## src/rtl/uart_rx.sv

```systemverilog
// -----------------------------------------------------------------------------
// uart_rx
//   Receives 8-bit characters from an asynchronous serial line. The frame is
//   idle-high, start bit 0, eight data bits LSB first, one parity bit and one
//   stop bit (1). The raw line is brought into the clock domain by a two-flop
//   synchronizer (rx_s) before any use.
//
// Parameters
//   CLK_FREQUENCY  system clock frequency in Hz
//   BAUD_RATE      serial bit rate; BIT_CYCLES = CLK_FREQUENCY / BAUD_RATE
//   PARITY         1 = odd parity, 0 = even parity
//
// Ports
//   clk           in   system clock, all logic on posedge
//   rst_n         in   synchronous active-low reset; aborts any frame
//   rx_in         in   raw asynchronous serial line (idle high)
//   dout          out  last received character, held until the next frame
//   data_strobe   out  one-cycle pulse: dout / parity_error / frame_error
//                      were just updated
//   parity_error  out  1 = parity of the last strobed frame was wrong
//   frame_error   out  1 = stop bit of the last strobed frame sampled low
//   busy          out  high from start-bit detection until the cycle after
//                      the strobe (or until a glitch abort)
//   dbg_state_o   out  current FSM state encoding (debug / checker binding)
//
// Handshake
//   data_strobe is a pure one-cycle valid with no ready. The consumer must
//   capture dout on the strobe cycle; the next frame overwrites it.
// -----------------------------------------------------------------------------
module uart_rx #(
  parameter int CLK_FREQUENCY = 100_000_000,
  parameter int BAUD_RATE     = 19_200,
  parameter bit PARITY        = 1'b1
) (
  input  logic       clk,
  input  logic       rst_n,
  input  logic       rx_in,
  output logic [7:0] dout,
  output logic       data_strobe,
  output logic       parity_error,
  output logic       frame_error,
  output logic       busy,
  output logic [2:0] dbg_state_o
);

  localparam int BIT_CYCLES = CLK_FREQUENCY / BAUD_RATE;
  localparam int HALF       = BIT_CYCLES / 2;
  localparam int TW         = $clog2(BIT_CYCLES + 1);

  localparam logic [TW-1:0] BIT_LAST  = TW'(BIT_CYCLES - 1);
  localparam logic [TW-1:0] HALF_LAST = TW'(HALF - 1);

  typedef enum logic [2:0] {
    S_IDLE   = 3'd0,
    S_START  = 3'd1,
    S_DATA   = 3'd2,
    S_PARITY = 3'd3,
    S_STOP   = 3'd4
  } state_e;

  // Synchronizer
  logic sync1_q;
  logic rx_s_q;

  // FSM and datapath
  state_e        state_q,  state_d;
  logic [TW-1:0] timer_q,  timer_d;
  logic [2:0]    bitcnt_q, bitcnt_d;
  logic [7:0]    shift_q,  shift_d;
  logic          par_q,    par_d;
  logic [7:0]    dout_q,   dout_d;
  logic          pe_q,     pe_d;
  logic          fe_q,     fe_d;
  logic          strobe_q, strobe_d;

  logic bit_done;
  logic half_done;

  assign bit_done  = (timer_q == BIT_LAST);
  assign half_done = (timer_q == HALF_LAST);

  // ---------------------------------------------------------------------------
  // State register (also holds synchronizer and datapath registers).
  // Synchronizer flops reset to 1 so a reset never looks like a start bit.
  // ---------------------------------------------------------------------------
  always_ff @(posedge clk) begin
    if (!rst_n) begin
      sync1_q  <= 1'b1;
      rx_s_q   <= 1'b1;
      state_q  <= S_IDLE;
      timer_q  <= '0;
      bitcnt_q <= '0;
      shift_q  <= '0;
      par_q    <= 1'b0;
      dout_q   <= '0;
      pe_q     <= 1'b0;
      fe_q     <= 1'b0;
      strobe_q <= 1'b0;
    end else begin
      sync1_q  <= rx_in;
      rx_s_q   <= sync1_q;
      state_q  <= state_d;
      timer_q  <= timer_d;
      bitcnt_q <= bitcnt_d;
      shift_q  <= shift_d;
      par_q    <= par_d;
      dout_q   <= dout_d;
      pe_q     <= pe_d;
      fe_q     <= fe_d;
      strobe_q <= strobe_d;
    end
  end

  // ---------------------------------------------------------------------------
  // Next-state logic.
  // The START state waits half a bit so every later sample, taken one full
  // bit period apart, lands at the centre of its bit.
  // ---------------------------------------------------------------------------
  always_comb begin
    state_d  = state_q;
    timer_d  = timer_q;
    bitcnt_d = bitcnt_q;
    shift_d  = shift_q;
    par_d    = par_q;
    dout_d   = dout_q;
    pe_d     = pe_q;
    fe_d     = fe_q;
    strobe_d = 1'b0;

    case (state_q)
      S_IDLE: begin
        timer_d = '0;
        if (!rx_s_q) begin
          state_d = S_START;
        end
      end

      S_START: begin
        if (half_done) begin
          timer_d  = '0;
          bitcnt_d = '0;
          // Line back high at mid start bit: treat as a glitch and re-arm.
          state_d  = rx_s_q ? S_IDLE : S_DATA;
        end else begin
          timer_d = timer_q + TW'(1);
        end
      end

      S_DATA: begin
        if (bit_done) begin
          timer_d = '0;
          // LSB arrives first, so shift in at the MSB and move right.
          shift_d = {rx_s_q, shift_q[7:1]};
          if (bitcnt_q == 3'd7) begin
            state_d = S_PARITY;
          end else begin
            bitcnt_d = bitcnt_q + 3'd1;
          end
        end else begin
          timer_d = timer_q + TW'(1);
        end
      end

      S_PARITY: begin
        if (bit_done) begin
          timer_d = '0;
          par_d   = rx_s_q;
          state_d = S_STOP;
        end else begin
          timer_d = timer_q + TW'(1);
        end
      end

      S_STOP: begin
        if (bit_done) begin
          // Sampled mid stop bit: publish the frame and re-arm immediately so
          // a following start edge half a bit later is not missed.
          timer_d  = '0;
          dout_d   = shift_q;
          pe_d     = ((^{shift_q, par_q}) != PARITY);
          fe_d     = ~rx_s_q;
          strobe_d = 1'b1;
          state_d  = S_IDLE;
        end else begin
          timer_d = timer_q + TW'(1);
        end
      end

      default: begin
        state_d = S_IDLE;
        timer_d = '0;
      end
    endcase
  end

  // ---------------------------------------------------------------------------
  // Outputs.
  // The strobe is registered, so it is high in the first IDLE cycle; busy is
  // stretched over that cycle so it drops the cycle after the strobe.
  // ---------------------------------------------------------------------------
  always_comb begin
    dout         = dout_q;
    data_strobe  = strobe_q;
    parity_error = pe_q;
    frame_error  = fe_q;
    busy         = (state_q != S_IDLE) || strobe_q;
    dbg_state_o  = state_q;
  end

endmodule

```

## config.mk

```make
export PLATFORM = asap7
export DESIGN_NAME = uart_rx
export DESIGN_NICKNAME = d
export VERILOG_FILES = /design/src/rtl/uart_rx.sv
export SDC_FILE = /design/constraint.sdc
export NUM_CORES = 1
export LEC_CHECK = 0
export BUFFER_PORTS_ARGS = -buffer_cell BUFx2_ASAP7_75t_R
export CAP_MARGIN = 20
export CORE_ASPECT_RATIO = 1.1
export CORE_MARGIN = 1
export CORE_UTILIZATION = 50
export CORNER = TC
export CTS_BUF_LIST = BUFx16f_ASAP7_75t_R
export CTS_CLUSTER_DIAMETER = 8
export CTS_CLUSTER_SIZE = 12
export DETAILED_ROUTE_END_ITERATION = 6
export PLACE_DENSITY = 0.7
export RECOVER_POWER = 25
export SYNTH_ARGS = -nofsm -noshare
export SYNTH_HDL_FRONTEND = slang
export SYNTH_SLANG_ARGS = --single-unit
export TNS_END_PERCENT = 30
```

## constraint.sdc

```tcl
# times in ps, capacitances in fF
create_clock -name clk -period 610 [get_ports clk]
set_clock_uncertainty 5 [all_clocks]
set_input_delay 30.5 -clock clk [delete_from_list [all_inputs] [get_ports clk]]
set_output_delay 30.5 -clock clk [all_outputs]
set_load 1 [all_outputs]
```

* Yosys cells after proc, flatten, opt, wreduce, memory -nomap -nowiden
Cells that the tools add are included.
W data, S select, Z words.
** Word-level totals
- Bits in registers :: 41
- Output and inout port bits :: 15
** Cells by class
- Muxes and demuxes :: 16
- Eq/ne operators :: 14
- Add/sub/neg operators :: 2
- Bitwise gates (word level) :: 2
- Reductions and logical operators :: 12
** Operator list (number)
- $mux W3 :: 9
- $mux W13 :: 2
- $pmux W13 S2 :: 1
- $pmux W3 S5 :: 1
- $ne A2 B2 Y1 const B :: 7
- $add A13 B1 Y13 const B :: 1
- $eq A13 B12 Y1 const B :: 1
- $eq A13 B13 Y1 const B :: 1
- $reduce_xor A9 Y1 :: 1
- $reduce_and A2 Y1 :: 4
- $eq A3 B2 Y1 const B :: 2
- $eq A3 B3 Y1 const B :: 2
- $pmux W3 S2 :: 1
- $reduce_and A6 Y1 :: 1
- $reduce_and A4 Y1 :: 1
- $add A3 B1 Y3 const B :: 1
- $eq A3 B1 Y1 const B :: 1
- $logic_not A3 Y1 :: 1
- $reduce_bool A3 Y1 :: 1
- $reduce_or A3 Y1 :: 1
- $mux W2 :: 1
- $not A1 Y1 :: 2
- $reduce_bool A2 Y1 :: 1
- $logic_or A1 B1 Y1 :: 1
- $mux W1 :: 1

* Longest topological paths before layout
Gate-level depths: netlist of run 1.
- Depth in word-level cells :: 4
- Depth in mapped cells :: 9

* Least setup slack after synthesis of run 1
Ideal clock, no wire load.
- Path kind :: reg-to-reg
- Start :: register timer_q[6]
- End :: register shift_q[7]
- Path buffers :: 3
- Clock period less this slack :: 323.6 ps
- Library setup time :: 20.1 ps
- Data arrival time :: 298.4 ps
- Cell stages (with the launch flop) :: 9
- Path slack :: 286.4 ps
- Cell sequence :: DFFHQNx1 -> OR5x1 -> OR5x1 -> BUFx3 -> OR4x1 -> BUFx6f -> BUFx12f -> NAND2x1 -> OA211x2
** Between the ends
- Word-level cells in the longest chain between the ends :: 2
** Ends and longest elaborated chain
- from (decl) :: RTL line 67 : logic [TW-1:0] timer_q, timer_d;
- from (signal assigned) :: RTL line 103 : timer_q <= timer_d;
- $eq A13 B13 Y1 :: RTL line 79 : assign bit_done = (timer_q == BIT_LAST);
- $reduce_and A2 Y1 (no source line)
- to (signal assigned) :: RTL line 105 : shift_q <= shift_d;
- to (decl) :: RTL line 69 : logic [7:0] shift_q, shift_d;
No other way between the ends.
A chain may end at the register's enable or synchronous reset.

* Final worst setup path of run 1
- Start :: register timer_q[0]
- End :: register shift_q[0]
Same word-level chain as after synthesis.

==> results of run 1 <==
==> metal layers <==
layer  up-vias  global-route usage  wire (µm)
M4          17              0.0191         24
M7           -                   0          0
M2        1035               0.135        196
M6           0                   0          0
M3          68               0.114        207
M1         810                   -          -
M5           0              0.0210         14
==> stage by stage <==
step	cells	setup WS [ps]	hold WS [ps]
after floorplan	234	286	35.6
after global placement	295	257	41.1
after detailed placement	295	253	41.7
after CTS	303	255	9.18
after global routing	303	243	9.51
final	303	251	9.67
==> cell usage in the layout, fill, tap and decap left out, types with 6 or more instances in the layout <==
cell,count
OR3x1,6
NAND2x1,34
AND3x1,15
DFFHQNx1,41
BUFx16f,6
OR5x1,8
OR4x1,6
BUFx2,17
XNOR2x2,8
OA211x2,21
INVx1,32
AND2x2,12
==> worst paths after layout <==
kind	from	to	cells after the start	slack (ps)
worst min register to register	sync1_q$_SDFF_PN1_	rx_s_q$_SDFF_PN1_	1	42
worst max register to register	timer_q[0]$_SDFF_PN0_	shift_q[0]$_SDFFE_PN0P_	5	251
worst min-delay path	rx_in	sync1_q$_SDFF_PN1_	2	10
worst max-delay path	timer_q[0]$_SDFF_PN0_	shift_q[0]$_SDFFE_PN0P_	5	251
==> state kept, by name, summed over array words and instances, names as in the netlist <==
signal and count:
bitcnt_q 3, data_strobe 1, dbg_state_o 3, dout 8, frame_error 1, par_q 1
parity_error 1, rx_s_q 1, shift_q 8, sync1_q 1, timer_q 13
==> report_power, final <==
group / internal (µW) / leakage (µW) / switching, µW
clock: 69.5 / 0.00327 / 35.3
sequential: 85.5 / 0.00898 / 5.19
combinational: 21.4 / 0.0204 / 29.7
==> synthesized netlist by cell type (all sizes together) <==
cell type / number
OR5: 8
AND5: 3
AOI21: 3
NOR2: 5
OA211: 21
NAND3: 2
AO21: 4
BUF: 14
OAI21: 5
OA21: 1
DFFHQN: 41
AND2: 12
INV: 32
AOI211: 1
OR3: 6
XNOR2: 8
AO31: 1
OR4: 6
OR2: 5
XOR2: 3
AND3: 15
AND4: 4
NAND2: 34
==> kinds of logic after synthesis <==
| family | share of synthesized area |
|---|---|
| flops | 0.397 |
| simple gates | 0.311 |
| compound gates | 0.141 |
| buf+inv | 0.0934 |
| xor+xnor | 0.0585 |
==> layout make-up <==
| cell class | count | area [µm²] |
|---|---|---|
| clock buffer | 6 | 1.92 |
| clock inverter | 2 | 0.175 |
| multi-input combinational | 147 | 15.4 |
| tap | 58 | 1.69 |
| inverter | 32 | 1.40 |
| timing repair buffer | 17 | 1.24 |
| sequential | 41 | 12.0 |
| fill | 299 | 23.8 |
==> impl_metrics.env, run 1 <==
export IMPL_crit_fanout=16
export IMPL_grt_usage=0.0594
export IMPL_cts_buffers=5
export IMPL_path_delay_family="simple AND/OR/NAND/NOR gates"
export IMPL_core_area_um2=57.5
export IMPL_cts_sinks=41
export IMPL_cts_tree="done"
export IMPL_die_h_um=10.1
export IMPL_min_period_ps=359
export IMPL_worstSetupEndpointType="flip-flop"
export IMPL_grt_pass1_wl_um=737
export IMPL_cts_setup_buffers=0
export IMPL_cts_htree_levels=2
export IMPL_die_area_um2=95.4
export IMPL_rsz0062_at_grt="false"
export IMPL_avgRoutedWirePerCell_um=1.46
export IMPL_dr_pass1_iters=3
export IMPL_syn_area_um2=30.1
export IMPL_peakVddDrop_v=0.00317
export IMPL_gp_congestion=0.548
export IMPL_total_power_uw=247
export IMPL_placed_area_um2=31.7
export IMPL_vias=1930
export IMPL_final_nets=247
export IMPL_clkSlewWorstSetupHoldPaths_ps=12
export IMPL_cp_start_kind="flip-flop"
export IMPL_required_ps=632
export IMPL_cp_buffers_inverters=0
export IMPL_drive_gt1_frac=0.310
export IMPL_synth_fp_nets=237
export IMPL_dp_hpwl_um=312
export IMPL_routed_wl_um=443
export IMPL_max_freq_mhz=2790
export IMPL_crit_slowest_cell="OR4x1"
export IMPL_clk_path_buf_depth=2
export IMPL_synth_cells=234
export IMPL_hold_viol_final=0
export IMPL_final_area_um2=33.8
export IMPL_start_util=0.524
export IMPL_period_share=0.589
export IMPL_drt_iter0_markers=22
export IMPL_cts_root_buf="BUFx16f"
export IMPL_setup_violations=0
export IMPL_cts_resized=0
export IMPL_synth_area_leaders="DFFHQNx1 40%, NAND2x1 9.9%, OA211x2 8.1%, INVx1 4.6%, AND3x1 4.4%"
export IMPL_synth_seq_cells=41
export IMPL_fin_util=0.587
export IMPL_area_growth_pct=12.0
export IMPL_fin_setup_tns_ps=0
export IMPL_avgSynthCellArea_um2=0.129
export IMPL_seq_area_frac_synth=0.397
export IMPL_die_x_um=9.40
export IMPL_yosys_area_top_type="DFFHQNx1"
export IMPL_rows=29
export IMPL_p_per_area_mw_per_mm2=7310
export IMPL_path_cells="OR5x1, OR5x1, OR4x1, NAND2x1, OA211x2"
export IMPL_grt_pass1_vias=1751
export IMPL_avgViaCountPerCell=6.37
export IMPL_io_buffers=17
export IMPL_leakagePower_uw=0.0326
export IMPL_synth_cell_type_count=27
export IMPL_grt_max_degree=31
export IMPL_outcome="complete, no violations"
export IMPL_ys_warn_count=1
export IMPL_grt_overflow_total=0
export IMPL_cp_slowest_stage_delay_ps=92
export IMPL_cap_violations=0
export IMPL_ant_nets=0
export IMPL_cpMostUsedCell="OR5x1"
export IMPL_slew_headroom=0.513
export IMPL_io_pins=18
export IMPL_diodes=0
export IMPL_hp_class="input port to flip-flop"
export IMPL_remaining_drc_errors=0
export IMPL_worstPathArrival_ps=382
export IMPL_drv_slew=0
export IMPL_netlist_area_leader_share=0.397
export IMPL_clk_latency_ps=41
export IMPL_hold_buffers=0
export IMPL_criticalPathCategory="flip-flop to flip-flop"
export IMPL_worst_pin_slew_ps=156
No activity file was read; power rests on OpenSTA's default activity.
==> run 2, diff against run 1 <==
- clock period: 610 -> 340 ps (I/O delays scaled with it)
==> run 2 against run 1 <==
  * Final cell count rose by 4.0%
  * Final area up 2.9%
  * Routed wire length fell by 1.1%
  * Highest routed layer unchanged
==> impl_metrics.env, run 2 (same netlist as run 1, synthesis figures left out) <==
export IMPL_remaining_drc_errors=0
export IMPL_criticalPathCategory="flip-flop to flip-flop"
export IMPL_grt_pass1_vias=1790
export IMPL_cts_root_buf="BUFx16f"
export IMPL_n_fill_cell=340
export IMPL_worstPathArrival_ps=328
export IMPL_die_area_um2=95.4
export IMPL_area_growth_pct=15.3
export IMPL_cts_setup_buffers=0
export IMPL_max_freq_mhz=3260
export IMPL_largest_reg_flops=13
export IMPL_wl_m2_um=192
export IMPL_cts_htree_levels=2
export IMPL_p_per_area_mw_per_mm2=12700
export IMPL_grt_pass1_wl_um=775
export IMPL_drive_gt1_frac=0.342
export IMPL_peakVddDrop_v=0.00393
export IMPL_slew_headroom=0.694
export IMPL_wl_m3_um=201
export IMPL_cap_violations=0
export IMPL_clk_path_buf_depth=2
export IMPL_leakagePower_uw=0.0349
export IMPL_drt_iter0_markers=62
export IMPL_setup_violations=0
export IMPL_avgRoutedWirePerCell_um=1.39
export IMPL_required_ps=362
export IMPL_cts_resized=0
export IMPL_wl_m4_um=30
export IMPL_grt_overflow_total=0
export IMPL_regArea_um2=12.0
export IMPL_vias=1969
export IMPL_hold_viol_final=0
export IMPL_dp_hpwl_um=320
export IMPL_clkSlewWorstSetupHoldPaths_ps=11
export IMPL_rows=29
export IMPL_cp_start_kind="flip-flop"
export IMPL_core_area_um2=57.5
export IMPL_ant_nets=0
export IMPL_start_util=0.524
export IMPL_crit_fanout=6
export IMPL_gp_congestion=0.531
export IMPL_routed_wl_um=438
export IMPL_internal_power_uw=318
export IMPL_fin_setup_tns_ps=0
export IMPL_total_power_uw=440
export IMPL_rsz0062_at_grt="false"
export IMPL_final_nets=259
export IMPL_grt_max_degree=31
export IMPL_cts_sinks=41
export IMPL_diodes=0
export IMPL_drv_slew=0
export IMPL_cts_tree="done"
export IMPL_avgViaCountPerCell=6.25
export IMPL_io_buffers=17
export IMPL_min_period_ps=307
export IMPL_outcome="complete, no violations"
export IMPL_period_share=0.902
export IMPL_worstSetupEndpointType="flip-flop"
export IMPL_grt_usage=0.0619
export IMPL_dr_pass1_iters=4
export IMPL_cts_buffers=5
export IMPL_hp_class="input port to flip-flop"
export IMPL_final_cell_mix="41 x DFFHQNx1, 34 x NAND2x1, 32 x INVx1, 21 x OA211x2, 18 x BUFx2"
export IMPL_final_common_cell="DFFHQNx1"
export IMPL_multi_input_area_um2=15.4
export IMPL_max_flop_register="timer_q"
export IMPL_power_frac_seq=0.363
export IMPL_die_h_um=10.1
export IMPL_pwr_share_comb=0.223
export IMPL_hold_buffers=1
export IMPL_io_pins=18
export IMPL_swShare=0.277
export IMPL_switching_power_uw=122
export IMPL_worst_pin_slew_ps=97.8
export IMPL_clk_latency_ps=40
export IMPL_die_x_um=9.40
export IMPL_clkPwrFrac=0.413
==> run 2: cell count changes in the layout (fill, tap and decap cells not counted), sizes merged <==
cell,previous run,this run
BUF,23,35
==> run 2: area by class of cell <==
cell class / instances / share of cell area
Timing Repair Buffer: 29 / 0.0655
Inverter: 32 / 0.0403
Tap cell: 58 / 0.0487
Multi-Input combinational cell: 147 / 0.442
Clock inverter: 2 / 0.00378
Clock buffer: 6 / 0.0554
Sequential cell: 41 / 0.344
==> run 2: per-layer routing <==
metal | vias to the layer above | track usage | share of wire
M5 | 0 | 0.0196 | 0.030
M2 | 1037 | 0.145 | 0.44
M6 | 0 | 0 | 0
M7 | - | 0 | 0
M1 | 834 | - | -
M4 | 15 | 0.0208 | 0.068
M3 | 83 | 0.117 | 0.46
==> run 2: power by group through the flow <==
stage / Clock, µW / Combinational [µW] / Sequential [µW]
finish: 182 / 98.4 / 160
global route: 187 / 103 / 160
detailed placement: 0 / 98.2 / 163
global placement: 0 / 97.6 / 163
CTS: 184 / 98.5 / 160
floorplan: 0 / 85.3 / 161
==> run 2: critical path, stage by stage (launching register included) <==
cell      delay (ps)
DFFHQNx1          65
OR5x1             57
OR5x1             63
OR4x1             48
XOR2x2            36
AND2x2            19
==> run 2: stage by stage <==
step | instance area (µm²) | std cells | util | hold slack [ps] | setup slack (ps)
6_report | 34.7 | 315 | 0.604 | 13.3 | 33.4
5_1_grt | 34.7 | 315 | 0.604 | 13.5 | 24.1
4_1_cts | 34.7 | 315 | 0.604 | 12.5 | 33.1
3_5_place_dp | 32.6 | 306 | 0.567 | 38.8 | 29.7
3_3_place_gp | 32.6 | 306 | 0.567 | 38.7 | 33.9
2_1_floorplan | 30.1 | 234 | - | 22.1 | 16.4
==> run 2: final timing paths <==
| kind | from | end | slack (ps) | depth (start not counted) |
|---|---|---|---|---|
| hold / removal | rx_in | sync1_q$_SDFF_PN1_ | 13 | 3 |
| setup reg to reg | timer_q[4]$_SDFF_PN0_ | timer_q[12]$_SDFF_PN0_ | 33 | 5 |
| setup / recovery | timer_q[4]$_SDFF_PN0_ | timer_q[12]$_SDFF_PN0_ | 33 | 5 |
| hold reg to reg | sync1_q$_SDFF_PN1_ | rx_s_q$_SDFF_PN1_ | 43 | 1 |
==> run 3, diff against run 2 <==
- CORE_UTILIZATION: 50 -> 59
- PLACE_DENSITY: 0.7 -> 0.8
==> run 3 against run 2 <==
  * Worst hold slack got worse by 0.14 ps
  * Final area decreased by 1.4%
  * Via count increased by 0.66%
  * Clock-buffer cell count decreased by 1
  * Combinational power decreased by 2%
  * First-iteration DRC count decreased by 29%
  * Final cell count decreased by 1.6%
  * Sequential share of layout area increased by 0.48 points
  * Non-clock buffer count decreased by 1
  * Global-route usage increased by 1.3 points
  * Critical endpoint is now shift_q[5]$_SDFFE_PN0P_
  * Largest power group is now registers
  * Highest routed layer unchanged
==> impl_metrics.env, run 3 (same netlist as run 1, synthesis figures left out) <==
export IMPL_outcome="complete, no violations"
export IMPL_hp_class="input port to flip-flop"
export IMPL_cp_start_kind="flip-flop"
export IMPL_final_cell_mix="41 x DFFHQNx1, 34 x NAND2x1, 33 x INVx1, 21 x OA211x2, 18 x BUFx2"
export IMPL_die_x_um=8.81
export IMPL_core_area_um2=49.2
export IMPL_rows=27
export IMPL_cts_tree="done"
export IMPL_drv_slew=0
export IMPL_worst_pin_slew_ps=94.0
export IMPL_hold_viol_final=0
export IMPL_ant_nets=0
export IMPL_use_m3=0.150
export IMPL_worstSetupEndpointType="flip-flop"
export IMPL_pwr_share_comb=0.231
export IMPL_worstPathArrival_ps=329
export IMPL_final_common_cell="DFFHQNx1"
export IMPL_grt_max_degree=31
export IMPL_switching_power_uw=120
export IMPL_cap_violations=0
export IMPL_drt_iter0_markers=44
export IMPL_dp_hpwl_um=338
export IMPL_die_h_um=9.50
export IMPL_avgRoutedWirePerCell_um=1.52
export IMPL_internal_power_uw=298
export IMPL_clk_path_buf_depth=2
export IMPL_rsz0062_at_grt="false"
export IMPL_clk_latency_ps=41
export IMPL_dr_pass1_iters=3
export IMPL_avgViaCountPerCell=6.39
export IMPL_criticalPathCategory="flip-flop to flip-flop"
export IMPL_total_power_uw=418
export IMPL_slew_headroom=0.706
export IMPL_grt_use_m2=0.162
export IMPL_start_util=0.612
export IMPL_placed_area_um2=32.4
export IMPL_dp_cells=301
export IMPL_crit_fanout=16
export IMPL_period_share=0.902
export IMPL_routed_wl_um=471
export IMPL_max_freq_mhz=3260
export IMPL_setup_violations=0
export IMPL_grt_pass1_wl_um=801
export IMPL_p_per_area_mw_per_mm2=12200
export IMPL_die_area_um2=83.7
export IMPL_grt_usage=0.0746
export IMPL_vias=1982
export IMPL_grt_use_m4=0.0256
export IMPL_peakVddDrop_v=0.00379
export IMPL_io_pins=18
export IMPL_grt_pass1_vias=1864
export IMPL_diodes=0
export IMPL_clkSlewWorstSetupHoldPaths_ps=11
export IMPL_fin_setup_tns_ps=0
export IMPL_required_ps=363
export IMPL_max_flop_register="timer_q"
export IMPL_area_growth_pct=13.7
export IMPL_io_buffers=17
export IMPL_grt_most_used_layer="M2"
export IMPL_final_cells=310
export IMPL_final_area_um2=34.3
export IMPL_cts_root_buf="BUFx16f"
export IMPL_drive_gt1_frac=0.336
export IMPL_cts_setup_buffers=0
export IMPL_final_nets=258
export IMPL_power_frac_seq=0.384
export IMPL_fin_util=0.696
export IMPL_cts_htree_levels=2
export IMPL_min_period_ps=307
export IMPL_grt_overflow_total=0
export IMPL_cts_buffers=5
export IMPL_swShare=0.287
export IMPL_cts_sinks=41
export IMPL_remaining_drc_errors=0
export IMPL_gp_congestion=0.516
export IMPL_clkPwrFrac=0.384
export IMPL_leakagePower_uw=0.0342
export IMPL_largest_reg_flops=13
==> run 3: power groups by stage <==
stage / registers (µW) / clock network (µW) / logic, µW
2_1_floorplan: 161 / 0 / 85.3
3_3_place_gp: 164 / 0 / 95.9
3_5_place_dp: 164 / 0 / 96.4
4_1_cts: 161 / 162 / 97.1
5_1_grt: 161 / 166 / 102
6_report: 161 / 161 / 96.8
==> run 3: timing repair <==
item / 4_1_cts / 5_1_grt
hold buffers: 1 / 0
resized for setup: 0 / 0
endpoints found under the hold margin: 1 / 0
==> run 3: layout make-up <==
| cell class | instances | area [µm²] |
|---|---|---|
| clock buffer | 5 | 1.60 |
| clock inverter | 3 | 0.175 |
| fill | 277 | 14.9 |
| inverter | 32 | 1.40 |
| multi-input combinational | 147 | 15.4 |
| sequential | 41 | 12.0 |
| tap | 54 | 1.57 |
| timing repair buffer | 28 | 2.19 |
==> run 3: through the flow <==
step,setup slack [ps],hold WS (ps)
floorplan,16.4,22.1
global placement,34.5,38.9
detailed placement,29.9,39.2
CTS,34.0,13.6
global route,21.8,12.8
finish,33.3,13.1
==> run 3: final timing paths <==
check / from / end / slack [ps] / cells past startpoint
setup / recovery: timer_q[0]$_SDFF_PN0_ / shift_q[5]$_SDFFE_PN0P_ / 33 / 6
hold / removal: rx_in / sync1_q$_SDFF_PN1_ / 13 / 3
setup reg to reg: timer_q[0]$_SDFF_PN0_ / shift_q[5]$_SDFFE_PN0P_ / 33 / 6
hold reg to reg: sync1_q$_SDFF_PN1_ / rx_s_q$_SDFF_PN1_ / 42 / 1
==> run 3: critical path, cell delays in order (launching register included) <==
cell	delay [ps]
DFFHQNx1	77
OR5x1	49
OR5x1	42
OR4x1	40
BUFx3	34
NAND2x1	17
OA211x2	28
==> run 3: layer usage <==
layer,vias up,routed length [µm]
M1,832,-
M2,1061,189
M3,75,242
M4,14,26
M5,0,11
M6,0,0
M7,-,0
